## src/rtl/avalon_wait_mem_pkg.sv

```systemverilog
// rtl/avalon_wait_mem_pkg.sv - shared types and constants for avalon_wait_mem
// Purpose: FSM state encoding, out-of-window read data, LFSR constants and step function.
package avalon_wait_mem_pkg;

  typedef enum logic {
    IDLE  = 1'b0,
    STALL = 1'b1
  } state_e;

  localparam logic [31:0] ERR_DATA = 32'hDEAD_BEEF;

  localparam int LFSR_W = 16;
  // Fibonacci taps 16,14,13,11 expressed as a mask over bits [15],[13],[12],[10].
  localparam logic [LFSR_W-1:0] LFSR_TAPS = 16'hB400;

  function automatic logic [LFSR_W-1:0] lfsr_step(input logic [LFSR_W-1:0] s);
    return {s[LFSR_W-2:0], ^(s & LFSR_TAPS)};
  endfunction

endpackage

```

## src/rtl/avalon_wait_mem_lfsr16.sv

```systemverilog
// rtl/avalon_wait_mem_lfsr16.sv - free-running 16-bit Fibonacci LFSR
// Purpose: pseudo-random source for extra stall cycles; advances every clock.
// Ports: clk, reset (async, active-high), lfsr_out (current LFSR state).
module lfsr16
  import avalon_wait_mem_pkg::*;
#(
  parameter logic [LFSR_W-1:0] SEED = 16'hACE1
) (
  input  logic              clk,
  input  logic              reset,
  output logic [LFSR_W-1:0] lfsr_out
);

  logic [LFSR_W-1:0] lfsr_q, lfsr_d;

  always_comb begin
    lfsr_d = lfsr_step(lfsr_q);
  end

  always_ff @(posedge clk or posedge reset) begin
    if (reset) begin
      lfsr_q <= SEED;
    end else begin
      lfsr_q <= lfsr_d;
    end
  end

  assign lfsr_out = lfsr_q;

endmodule

```

## src/rtl/avalon_wait_mem.sv

```systemverilog
// rtl/avalon_wait_mem.sv - Avalon-MM responder memory with programmable wait states
// Purpose: DEPTH x 32-bit memory at BASE_ADDR answering single-word reads/writes
//          through waitrequest, with fixed plus optional pseudo-random stalls.
// Ports: clk, reset (async, active-high);
//        avs_read, avs_write, avs_address, avs_writedata (command side);
//        avs_readdata, avs_waitrequest (response side);
//        rd_count, wr_count (wrapping), err_count (saturating).
module avalon_wait_mem
  import avalon_wait_mem_pkg::*;
#(
  parameter logic [31:0]       BASE_ADDR   = 32'h0000_0000,
  parameter int                ADDR_W      = 6,
  parameter int                WAIT_CYCLES = 2,
  parameter bit                RAND_STALL  = 1'b0,
  parameter logic [LFSR_W-1:0] LFSR_SEED   = 16'hACE1
) (
  input  logic        clk,
  input  logic        reset,
  input  logic        avs_read,
  input  logic        avs_write,
  input  logic [31:0] avs_address,
  input  logic [31:0] avs_writedata,
  output logic [31:0] avs_readdata,
  output logic        avs_waitrequest,
  output logic [15:0] rd_count,
  output logic [15:0] wr_count,
  output logic [7:0]  err_count
);

  localparam int DEPTH = 2 ** ADDR_W;

  state_e            state_q, state_d;
  logic [4:0]        cnt_q, cnt_d;
  logic [15:0]       rd_count_q, rd_count_d;
  logic [15:0]       wr_count_q, wr_count_d;
  logic [7:0]        err_count_q, err_count_d;
  logic [31:0]       mem_q [DEPTH];

  logic [LFSR_W-1:0] lfsr;
  logic              cmd, both, in_win, complete, stall, mem_we;
  logic [ADDR_W-1:0] idx;
  logic [4:0]        stall_t;
  logic              unused_bits;

  lfsr16 #(.SEED(LFSR_SEED)) u_lfsr (
    .clk      (clk),
    .reset    (reset),
    .lfsr_out (lfsr)
  );

  assign cmd     = avs_read | avs_write;
  assign both    = avs_read & avs_write;
  assign idx     = avs_address[ADDR_W+1:2];
  assign in_win  = (avs_address[31:ADDR_W+2] == BASE_ADDR[31:ADDR_W+2]);
  assign stall_t = 5'(WAIT_CYCLES) + (RAND_STALL ? {3'b000, lfsr[1:0]} : 5'd0);

  assign unused_bits = ^{lfsr[LFSR_W-1:2], avs_address[1:0]};

  // Stall handshake. An initiator dropping its command mid-stall aborts the
  // transfer without side effects; the next command pays a fresh stall.
  always_comb begin
    state_d  = state_q;
    cnt_d    = cnt_q;
    complete = 1'b0;
    stall    = 1'b0;
    unique case (state_q)
      IDLE: begin
        if (cmd) begin
          if (stall_t == 5'd0) begin
            complete = 1'b1;
          end else begin
            stall   = 1'b1;
            cnt_d   = stall_t - 5'd1;
            state_d = STALL;
          end
        end
      end
      STALL: begin
        if (!cmd) begin
          state_d = IDLE;
        end else if (cnt_q != 5'd0) begin
          stall = 1'b1;
          cnt_d = cnt_q - 5'd1;
        end else begin
          complete = 1'b1;
          state_d  = IDLE;
        end
      end
    endcase
  end

  // Simultaneous read+write is serviced as a write and also flagged as an error.
  always_comb begin
    rd_count_d  = rd_count_q;
    wr_count_d  = wr_count_q;
    err_count_d = err_count_q;
    mem_we      = 1'b0;
    if (complete) begin
      if (avs_write) begin
        if (in_win) begin
          mem_we     = 1'b1;
          wr_count_d = wr_count_q + 16'd1;
        end
      end else if (in_win) begin
        rd_count_d = rd_count_q + 16'd1;
      end
      if ((both || !in_win) && (err_count_q != 8'hFF)) begin
        err_count_d = err_count_q + 8'd1;
      end
    end
  end

  always_comb begin
    avs_readdata = '0;
    if (!reset && complete && avs_read && !avs_write) begin
      avs_readdata = in_win ? mem_q[idx] : ERR_DATA;
    end
  end

  assign avs_waitrequest = reset | stall;

  always_ff @(posedge clk or posedge reset) begin
    if (reset) begin
      state_q     <= IDLE;
      cnt_q       <= '0;
      rd_count_q  <= '0;
      wr_count_q  <= '0;
      err_count_q <= '0;
      for (int i = 0; i < DEPTH; i++) begin
        mem_q[i] <= '0;
      end
    end else begin
      state_q     <= state_d;
      cnt_q       <= cnt_d;
      rd_count_q  <= rd_count_d;
      wr_count_q  <= wr_count_d;
      err_count_q <= err_count_d;
      if (mem_we) begin
        mem_q[idx] <= avs_writedata;
      end
    end
  end

  assign rd_count  = rd_count_q;
  assign wr_count  = wr_count_q;
  assign err_count = err_count_q;

endmodule

```

## config.mk

```make
export PLATFORM = asap7
export DESIGN_NAME = avalon_wait_mem
export DESIGN_NICKNAME = d
export VERILOG_FILES = /design/src/rtl/avalon_wait_mem_pkg.sv /design/src/rtl/avalon_wait_mem_lfsr16.sv /design/src/rtl/avalon_wait_mem.sv
export SDC_FILE = /design/constraint.sdc
export NUM_CORES = 2
export LEC_CHECK = 0
export ABC_AREA = 1
export BUFFER_PORTS_ARGS = -buffer_cell BUFx2_ASAP7_75t_R
export CAP_MARGIN = 20
export CORE_MARGIN = 1
export CORE_UTILIZATION = 53
export CORNER = TC
export CTS_CLUSTER_DIAMETER = 40
export DETAILED_ROUTE_END_ITERATION = 10
export GPL_TIMING_DRIVEN = 0
export PLACE_DENSITY = 0.75
export SLEW_MARGIN = 0
export SYNTH_ARGS = -nofsm -noshare
export SYNTH_HDL_FRONTEND = slang
export SYNTH_SLANG_ARGS = --single-unit
```

## constraint.sdc

```tcl
# times in ps, capacitances in fF
create_clock -name clk -period 5850 [get_ports clk]
set_input_delay 585 -clock clk [delete_from_list [all_inputs] [get_ports clk]]
set_output_delay 585 -clock clk [all_outputs]
set_load 0.5 [all_outputs]
```

==> impl_metrics.toml <==
[outcome]
status = "complete, no violations"

[die]
fp-row-count = 221
die_w_um = 61.8
core_area_sq_mm = 0.00356
ios = 141
initial_core_util_pct = 53.1
dieHeight_um = 61.8
dieArea_sq_mm = 0.00381

[worst_hold_path]
hp-class = "flop to flop"
min_to = "cnt_q[4]"
hold_depth = 1
min_from = "cnt_q[4]"

[power_and_ir_drop]
p_leak_nw = 1600
ir_worst_vdd_mv = 0.478
powerDensity_mw_per_mm2 = 356

[synth]
synthCells = 13900
ys_top_cells_by_area = "DFFASRHQNx1 42%, OAI21x1 28%, NOR2x1 5.9%"
synthArstFlopShare_pct = 100
synth.cells.most_frequent = "4524 x OAI21x1, 2101 x INVx1, 2094 x DFFASRHQNx1, 1269 x NOR2x1, 1221 x BUFx2"
yosysTopAreaCellShare_pct = 41.9
ys.warnings.count = 1
syn-cell-area_sq_mm = 0.00189
avgSynthCellArea_sq_um = 0.136
ys_ff_latch = 2094
synth_seq_area_share_pct = 41.9
yosys.cell_types.count = 31
ys.flop_type = "DFFASRHQNx1"
post-synth-top-area-cell = "DFFASRHQNx1"
yosysMostFrequentCell = "OAI21x1"

[detailed_routing]
first_iter_violations = 3577
routed_wl_um = 71400
drcViolationCount = 0
vias = 149000
firstDrtPassIters = 5
ant_nets = 0
wl_per_cell_um = 4.21
vias_per_cell = 8.79

[placed_design]
placed_cells = 16800
finalWeightedCongestion = 0.721
port_buffers = 103
place_hpwl_um = 52900

[critical_path]
r2r-end = "mem_q[694]"
setup.worst_path.class = "primary input to output pin"
end_kind = "output pin"
path_max_fanout = 10
r2r_slack_ps = 5270
cp.required_ps = 5265
r2r-start = "cnt_q[0]"
reg2reg_depth = 10
cp-start-kind = "primary input"
arrival_ps = 1139

[timing]
hold_viol = 0
min_period_over_period_pct = 29.5
final.setup_skew_ps = 16.2
tightest_slew_ps = 296
final-setup-viol-count = 0
setup_tns_ps = 0
max_slew_margin_pct = 7.60
min_period_ps = 1724
maxSlewViolCount = 0
rsz0062_at_grt = "no"
clock.fmax_ghz = 0.580

[global_routing]
gr-total-overflow = 0
grt_start_max_net_pins = 108
grt_use_total_pct = 21.7
grt_pass1_wl_um = 93800
grt_pass1_vias = 119000

[clock_tree]
cts.clk_slew.worst_paths_ps = 16
clk-insertion-delay-late_ps = 138
cts_setup_buffers = 0
cts_buffers = 120
cts_sinks = 2094
clockBufferDepth = 4
cts_tree = "done"
cts_root_buf = "BUFx16f"
htree_levels = 3
hold_buffers = 0
ctsResizeCount = 0

[final_layout]
finalNonFillerCells = 17000
finalNetCount = 16300
fin_util_pct = 58.5
diodes = 0
area_growth_pct = 10.2
final_layout_size_suffix_gt1_share_pct = 12.1

[flow_run]
max_cap_viol_count = 0
==> stage by stage <==
stage	area [sq um]	hold slack (ps)	power, mW	setup slack [ps]
2_1_floorplan	1980	52.8	0.316	2314
3_3_place_gp	2010	54.1	0.347	1037
3_5_place_dp	2020	55.5	0.349	4167
4_1_cts	2090	55.2	0.732	4167
5_1_grt	2090	57.9	0.749	4156
6_report	2090	54.7	0.743	4126
==> worst max-delay path, cell delays in order <==
cell and delay, ps:
BUFx2 21, BUFx3 40, NOR2x1 93, BUFx2 84, BUFx2 55, AND3x1 40, NOR2x1 15, AOI21x1 23
NOR2x1 24, NAND2x1 34, NOR2x1 27, AOI21x1 38, BUFx2 31
==> placed cells by master (no fill, tap or decap), types with 31 or more instances in the layout <==
| cell | Yosys | final |
|---|---|---|
| AND2x2 | 203 | 203 |
| AND3x1 | 68 | 68 |
| AO21x1 | 341 | 341 |
| AOI21x1 | 551 | 551 |
| BUFx2 | 1221 | 1337 |
| BUFx24 | 0 | 136 |
| BUFx3 | 32 | 32 |
| DFFASRHQNx1 | 2094 | 2094 |
| INVx1 | 2101 | 2100 |
| NAND2x1 | 918 | 918 |
| NAND3x1 | 165 | 165 |
| NOR2x1 | 1269 | 1269 |
| NOR3x1 | 144 | 144 |
| OA21x2 | 99 | 99 |
| OAI21x1 | 4524 | 4524 |
| OAI22x1 | 52 | 52 |
| TIEHIx1 | 1 | 2094 |
| XOR2x2 | 31 | 31 |
==> flip-flops by register name, indices dropped and copies added, names as in the netlist <==
signal,flops
mem_q,2048
wr_count,16
state_q,1
cnt_q,5
rd_count,16
err_count,8
==> power by group <==
| part | switching, mW | total (mW) | internal (mW) | leakage (nW) |
|---|---|---|---|---|
| combinational | 0.0935 | 0.115 | 0.0201 | 1200 |
| clock | 0.164 | 0.395 | 0.231 | 100 |
| sequential | 0.000904 | 0.233 | 0.232 | 297 |
==> area by class of cell <==
class,count,area [sq um]
buffer,1284,95.5
sequential,2094,794
tie,2094,91.6
clock inverter,39,4.07
timing repair buffer,128,18.4
inverter,2114,92.8
clock buffer,175,60.1
tap,665,19.4
multi-input combinational,8379,911
fill,18900,1480
==> kinds of logic (layout without fill, tap and decap cells) <==
logic type / after synthesis / after routing / share of synthesized area, %
other cells: 1 / 2094 / 0.00231
compound gates: 5568 / 5568 / 33.8
flops: 2094 / 2094 / 41.9
simple gates: 2779 / 2779 / 14.0
xor+xnor: 32 / 32 / 0.271
buf+inv: 3398 / 3740 / 9.95
==> routing by layer <==
layer  wire length [um]  part of all wire (%)  GRT usage [%]  vias up
M3                30900                    43           39.1    17600
M4                17000                    24           16.3     2108
M5                 4330                   6.1           7.91      352
M6                  833                   1.2           1.65       34
M1                    -                     -              -    46900
M2                18200                    25           44.2    82100
M7                  151                  0.21          0.355        -
==> worst max path at each step <==
stage / slack (ps) / startpoint / depth (start not counted) / end
6_report: 4126 / avs_address[4] / 13 / avs_readdata[27]
5_1_grt: 4156 / avs_address[4] / 13 / avs_readdata[15]
4_1_cts: 4167 / avs_address[4] / 13 / avs_readdata[15]
3_5_place_dp: 4167 / avs_address[4] / 13 / avs_readdata[15]
3_3_place_gp: 1037 / reset / 2 / mem_q[746]
2_1_floorplan: 2314 / reset / 1 / cnt_q[0]
(Power assumes the default switching activity.)
